[src/rtl/pipelined_addsub.sv]
// pipelined_addsub: WIDTH-bit adder/subtractor with the carry chain split into
// CHUNK-bit pipeline stages (STAGES = WIDTH/CHUNK, latency STAGES, 1 beat/cycle).
//
// Ports:
//   clk, rst              clock, synchronous active-high reset
//   in_valid, in_ready    operand handshake (A, B, OP, Cin)
//   OP                    00 A+B, 01 A-B, 10 A+B+Cin, 11 A+~B+Cin
//   out_valid, out_ready  result handshake (S, Cout, Ovf, Zero, Neg)
//   Cout                  carry out of the MSB (for subtract, 1 = no borrow)
//   Ovf                   two's-complement signed overflow
//   Zero, Neg             S == 0, S[WIDTH-1]
module pipelined_addsub #(
    parameter int unsigned WIDTH = 16,
    parameter int unsigned CHUNK = 4
) (
    input  logic             clk,
    input  logic             rst,
    input  logic             in_valid,
    output logic             in_ready,
    input  logic [WIDTH-1:0] A,
    input  logic [WIDTH-1:0] B,
    input  logic [1:0]       OP,
    input  logic             Cin,
    output logic             out_valid,
    input  logic             out_ready,
    output logic [WIDTH-1:0] S,
    output logic             Cout,
    output logic             Ovf,
    output logic             Zero,
    output logic             Neg
);

    localparam int unsigned STAGES = WIDTH / CHUNK;
    localparam int unsigned LAST   = STAGES - 1;

    // Level k holds the inputs of stage k: full operands (only chunks >= k are
    // still consumed), the carry into chunk k and the result chunks below k.
    logic [WIDTH-1:0]  a_q [STAGES];
    logic [WIDTH-1:0]  b_q [STAGES];
    logic [WIDTH-1:0]  s_q [STAGES];
    logic [STAGES-1:0] c_q;
    logic [STAGES-1:0] v_q;

    logic [CHUNK:0]    csum  [STAGES];
    logic [WIDTH-1:0]  s_nxt [STAGES];
    logic              stall;
    logic              ovf_fin;

    assign stall    = out_valid & ~out_ready;
    assign in_ready = ~rst & ~stall;

    always_comb begin
        for (int k = 0; k < STAGES; k++) begin
            csum[k]  = {1'b0, a_q[k][k*CHUNK +: CHUNK]} + {1'b0, b_q[k][k*CHUNK +: CHUNK]}
                     + {{CHUNK{1'b0}}, c_q[k]};
            s_nxt[k] = s_q[k];
            s_nxt[k][k*CHUNK +: CHUNK] = csum[k][CHUNK-1:0];
        end
        // b_q already holds the effective (possibly inverted) operand.
        ovf_fin = (a_q[LAST][WIDTH-1] == b_q[LAST][WIDTH-1]) &&
                  (s_nxt[LAST][WIDTH-1] != a_q[LAST][WIDTH-1]);
    end

    // Datapath: no reset needed, qualified by the valid bits.
    always_ff @(posedge clk) begin
        if (!stall) begin
            a_q[0] <= A;
            b_q[0] <= OP[0] ? ~B : B;
            c_q[0] <= OP[1] ? Cin : OP[0];
            s_q[0] <= '0;
            for (int k = 0; k < STAGES - 1; k++) begin
                a_q[k+1] <= a_q[k];
                b_q[k+1] <= b_q[k];
                c_q[k+1] <= csum[k][CHUNK];
                s_q[k+1] <= s_nxt[k];
            end
        end
    end

    // Control and registered outputs; the whole pipe freezes while stalled.
    always_ff @(posedge clk) begin
        if (rst) begin
            v_q       <= '0;
            out_valid <= 1'b0;
            S         <= '0;
            Cout      <= 1'b0;
            Ovf       <= 1'b0;
            Zero      <= 1'b0;
            Neg       <= 1'b0;
        end else if (!stall) begin
            // in_ready is 1 here, so in_valid alone marks an accepted beat.
            v_q[0] <= in_valid;
            for (int k = 0; k < STAGES - 1; k++) begin
                v_q[k+1] <= v_q[k];
            end
            out_valid <= v_q[LAST];
            if (v_q[LAST]) begin
                S    <= s_nxt[LAST];
                Cout <= csum[LAST][CHUNK];
                Ovf  <= ovf_fin;
                Zero <= (s_nxt[LAST] == '0);
                Neg  <= s_nxt[LAST][WIDTH-1];
            end
        end
    end

endmodule

[config.mk]
export PLATFORM = ihp-sg13g2
export DESIGN_NAME = pipelined_addsub
export DESIGN_NICKNAME = d
export VERILOG_FILES = /design/src/rtl/pipelined_addsub.sv
export SDC_FILE = /design/constraint.sdc
export NUM_CORES = 1
export LEC_CHECK = 0
export BUFFER_PORTS_ARGS = -buffer_cell sg13g2_buf_4
export CELL_PAD_IN_SITES_DETAIL_PLACEMENT = 0
export CELL_PAD_IN_SITES_GLOBAL_PLACEMENT = 1
export CORE_ASPECT_RATIO = 0.75
export CORE_MARGIN = 20
export CORE_UTILIZATION = 49
export CTS_CLUSTER_SIZE = 4
export DETAILED_ROUTE_END_ITERATION = 6
export PLACE_DENSITY_LB_ADDON = 0.1
export SYNTH_ARGS = -nofsm -noshare
export SYNTH_HDL_FRONTEND = slang
export SYNTH_SLANG_ARGS = --single-unit
export TNS_END_PERCENT = 5
[constraint.sdc]
create_clock -name clk -period 1.3 [get_ports clk]
set_input_delay 0.13 -clock clk [delete_from_list [all_inputs] [get_ports clk]]
set_output_delay 0.13 -clock clk [all_outputs]
set_load 0.005 [all_outputs]
Word level (Yosys, flattened, before mapping)
Memory sizes are Yosys's and may differ from the RTL's.
Index checks and enable logic that the tools add are counted.
{ "word_totals": {"register_bits": 29, "ram_bits": 192, "output_inout_bits": 22, "elab_cells": 33, "memories": 3} }
{ "classes": {"add_sub_neg": 8, "eq_ne": 2, "muxes": 3, "bitwise_logic": 6, "reduce_logical": 3} }
{ "memory_table": {"columns": ["name", "words", "word_bits", "read_ports", "rd_clocked_by_memory_dff", "write_ports", "line_no", "text"], "rows": [
  ["a_q", 4, 16, 4, 0, 4, "38", "logic [WIDTH-1:0] a_q [STAGES];"],
  ["b_q", 4, 16, 4, 0, 4, "39", "logic [WIDTH-1:0] b_q [STAGES];"],
  ["s_q", 4, 16, 4, 0, 4, "40", "logic [WIDTH-1:0] s_q [STAGES];"]
]} }
{ "ops": {"columns": ["cell", "count"], "rows": [
  ["$add A4 B4 Y5", 4],
  ["$add A5 B1 Y5", 4],
  ["$logic_not A16 Y1", 1],
  ["$mux W16", 1],
  ["$not A16 Y16", 1],
  ["$not A1 Y1", 3],
  ["$and A1 B1 Y1", 2],
  ["$mux W1", 2],
  ["$reduce_and A2 Y1", 1],
  ["$eq A1 B1 Y1", 1],
  ["$logic_and A1 B1 Y1", 1],
  ["$ne A1 B1 Y1", 1]
]} }

Longest topological paths before layout
{ "logic_depth": {"depth_word": 4, "depth_mapped": 8, "depth_no_buf": 6} }

Worst setup path after synthesis
No wires, ideal clock.
{ "synth_timing": {"path_type": "reg-to-reg", "startpoint": "mem a_q[3][13]", "endpoint": "reg Zero", "setup_time_ps": 127, "t_arrival_ps": 961, "slack_ps": 212, "path_stages_with_launch": 8, "path_buffers": 1, "synth_period_minus_slack_ps": 1088, "cell_sequence": "dfrbpq_1 > buf_8 > and2_2 > and2_1 > nor4_2 > xnor2_1 > or4_1 > o21ai_1"} }
{ "synth_lines": {"columns": ["element", "line_no", "text"], "rows": [
  ["start, declared", "38", null],
  ["end signal, assigned", "101", "Zero <= (s_nxt[LAST] == '0);"],
  ["end, declared", "29", "output logic Zero,"]
]} }

Worst setup path after layout
{ "layout_timing": {"startpoint": "reg out_valid", "endpoint": "out in_ready"} }
{ "layout_between": {"elab_chain_cells": 3} }
{ "layout_rtl": {"columns": ["element", "line_no", "text"], "rows": [
  ["start, declared", "24", "output logic out_valid,"],
  ["start signal, assigned", "96", "out_valid <= v_q[LAST];"],
  ["$and A1 B1 Y1", "49", "assign stall = out_valid & ~out_ready;"],
  ["$not A1 Y1 (no line)", null, null],
  ["$and A1 B1 Y1", "50", "assign in_ready = ~rst & ~stall;"],
  ["end, declared", "19", "output logic in_ready,"]
]} }
No other way between the ends.

==> impl_metrics.env <==
export IMPL_syn_mean_instance_area_um2=21.2
export IMPL_rsz0062_at_grt="no"
export IMPL_dr_pass1_iters=4
export IMPL_viasPerCell=5.04
export IMPL_combPwrFrac=0.061
export IMPL_powerDensity_nw_per_um2=825
export IMPL_grt_pass1_vias=4333
export IMPL_dieHeight_um=167
export IMPL_drv_fanout=1
export IMPL_hold_path_class="in2reg"
export IMPL_tightest_slew_ns=0.316
export IMPL_synth_distinct_cells=31
export IMPL_dp_cells=704
export IMPL_initial_core_util=0.516
export IMPL_synthCells=498
export IMPL_nets=830
export IMPL_worstPathArrival_ns=1.05
export IMPL_r2r_end="Zero"
export IMPL_die_w_um=209
export IMPL_rows=32
export IMPL_failed_checks="max-fanout violations"
export IMPL_ant_nets=0
export IMPL_syn_to_final_growth_pct=38.4
export IMPL_design_die_area_um2=35000
export IMPL_p_int_mw=10.1
export IMPL_ys_flop_type="dfrbpq_1"
export IMPL_max_freq_mhz=850
export IMPL_gr_total_overflow=0
export IMPL_gp_congestion=0.514
export IMPL_period_needed_ns=1.18
export IMPL_yosysSeqAreaShare=0.613
export IMPL_final_core_util=0.714
export IMPL_critPathMaxFanout=8
export IMPL_timing_final_ws_setup_ns=0.123
export IMPL_p_leak_nw=490
export IMPL_wl_per_cell_um=21.1
export IMPL_clock_path_buffers=3
export IMPL_cp_required_ns=1.17
export IMPL_clock_sinks=132
export IMPL_r2r_start="a_q[3][13]"
export IMPL_setup_viol=0
export IMPL_power_switching_share=0.163
export IMPL_cp_end_kind="primary output"
export IMPL_status="complete, but fails checks"
export IMPL_maxSlewViolCount=0
export IMPL_maxCapViolations=0
export IMPL_p_seq_frac=0.515
export IMPL_crit_end="in_ready"
export IMPL_reg2reg_slack_ns=0.13
export IMPL_core_area_um2=20400
export IMPL_place_hpwl_mm=12.2
export IMPL_drive_above_1_share=0.155
export IMPL_grt_start_max_net_pins=17
export IMPL_mappedNetlistArea_um2=10600
export IMPL_finClkSkew_ns=0.00542
export IMPL_nWellTaps=0
export IMPL_r2r_cells=6
export IMPL_yosysWarnings=1
export IMPL_timing_slew_headroom=0.874
export IMPL_finalCritPeriodShare=0.905
export IMPL_antenna_found_initial=0
export IMPL_cts_root_buf="buf_8"
export IMPL_post_cts_setup_buffers=0
export IMPL_cts_tree="built"
export IMPL_drt_iter0_markers=106
export IMPL_pre_cts_ws_ns=0.147
export IMPL_p_clk_frac=0.424
export IMPL_vias=3996
export IMPL_portBuffers=60
export IMPL_tns_ns=0
export IMPL_path_clk_slew_ns=0.02
export IMPL_num_fill_cells=872
export IMPL_drc=0
export IMPL_grt_use_total=0.0667
export IMPL_clk_latency_ns=0.36
export IMPL_crit_path_start="out_valid"
export IMPL_worst_setup_path_type="reg2out"
export IMPL_ys_seq_elements=132
export IMPL_wl_mm=16.7
export IMPL_cp_start_kind="flip-flop"
export IMPL_io_pins=61
export IMPL_finalHoldViolCount=0
export IMPL_power_switching_mw=1.97
export IMPL_h_tree_depth=5
export IMPL_grt_first_pass_wirelength_mm=27.3
export IMPL_cts_buffers=49
export IMPL_irDropWorstVdd_mv=9.09
export IMPL_final_cells=793
export IMPL_antennaDiodeCount=0
cells in the final DEF (no fill, tap or decap), drive strengths merged, types with 3 or more instances in the layout:
cell,count
dlygate4sd3,36
a21o,7
nand2,75
inv,12
and2,3
xor2,10
nor2b,4
buf,153
tiehi,132
nor2,21
nor3,6
o21ai,43
nand3,3
dfrbpq,132
a21oi,35
mux2,72
xnor2,36
metrics by stage:
| step | hold slack (ns) | power [mW] | cell area, um^2 |
|---|---|---|---|
| after floorplan | 0.226 | 6.66 | 11500 |
| after global placement | 0.272 | 6.87 | 12500 |
| after detailed placement | 0.276 | 6.91 | 12500 |
| after CTS | 0.0178 | 12.1 | 14600 |
| after global routing | 0.0263 | 12.4 | 14600 |
| final | 0.0338 | 12.0 | 14600 |
synthesized netlist by cell type (3+ instances only):
cell type	instances	share of area
a21o_1	7	0.0084
a21oi_1	34	0.029
buf_1	18	0.012
buf_2	10	0.0086
dfrbpq_1	132	0.61
inv_1	8	0.0041
mux2_1	71	0.12
nand2_1	75	0.052
nand3_1	3	0.0026
nor2_1	21	0.014
nor2b_1	4	0.0034
nor3_1	6	0.0052
o21ai_1	43	0.037
xnor2_1	36	0.050
xor2_1	10	0.014
critical path: stages (launching register included):
cell and delay, ns:
dfrbpq_1 0.19, nor2b_2 0.14, buf_4 0.13, buf_2 0.10, nor2_1 0.04, buf_4 0.08
worst min path at each step:
stage               startpoint    endpoint  slack (ns)  cells past startpoint
finish                   OP[0]   b_q[0][1]        0.03                      3
CTS                      OP[0]   b_q[0][1]        0.02                      3
global placement    b_q[0][11]  b_q[0][11]        0.27                      2
global route             OP[0]   b_q[0][1]        0.03                      3
floorplan                 A[2]   a_q[0][2]        0.23                      2
detailed placement  b_q[0][11]  b_q[0][11]        0.28                      2
power by group through the flow:
stage / Combinational, mW / Clock [mW] / Sequential (mW)
floorplan: 0.504 / 0 / 6.16
detailed placement: 0.655 / 0 / 6.25
finish: 0.733 / 5.10 / 6.21
global route: 0.815 / 5.36 / 6.25
CTS: 0.730 / 5.16 / 6.22
global placement: 0.635 / 0 / 6.23
area by class of cell:
class                   instances  area, um^2  share of cell area
flip-flops and latches        132        6470               0.443
multi-input cells             328        3790               0.260
clock buffers                  49        1500               0.103
inverters                       8        43.5             0.00298
tie cells                     132         958              0.0656
repair buffers                140        1810               0.124
clock inverters                 4        21.8             0.00149
flip-flops by register name (all words and copies together), names as in the netlist:
register,count
Cout,1
s_q,24
b_q,40
v_q,4
Neg,1
out_valid,1
c_q,4
a_q,40
Ovf,1
Zero,1
S,15
cells by family after synthesis:
group,synth area share
DFF,0.613
and+or+nand+nor,0.0920
AOI/OAI and AO/OA,0.0798
muxes,0.124
xor gates and xnor gates,0.0633
buffers and inverters,0.0273
other,0.000688
timing repair:
action | in CTS | in global routing
hold buffers | 36 | 0
hold endpoints to repair | 36 | 0
resized for setup | 1 | 2
endpoints found under the setup margin | 1 | 1
metal layers:
layer / share of wire / wire [um] / global-route usage
Metal5: 0 / 0 / 0
Metal4: 0.0063 / 105 / 0
Metal3: 0.44 / 7410 / 0.109
Metal2: 0.55 / 9210 / 0.165
Power figures use the tool's default switching activity.
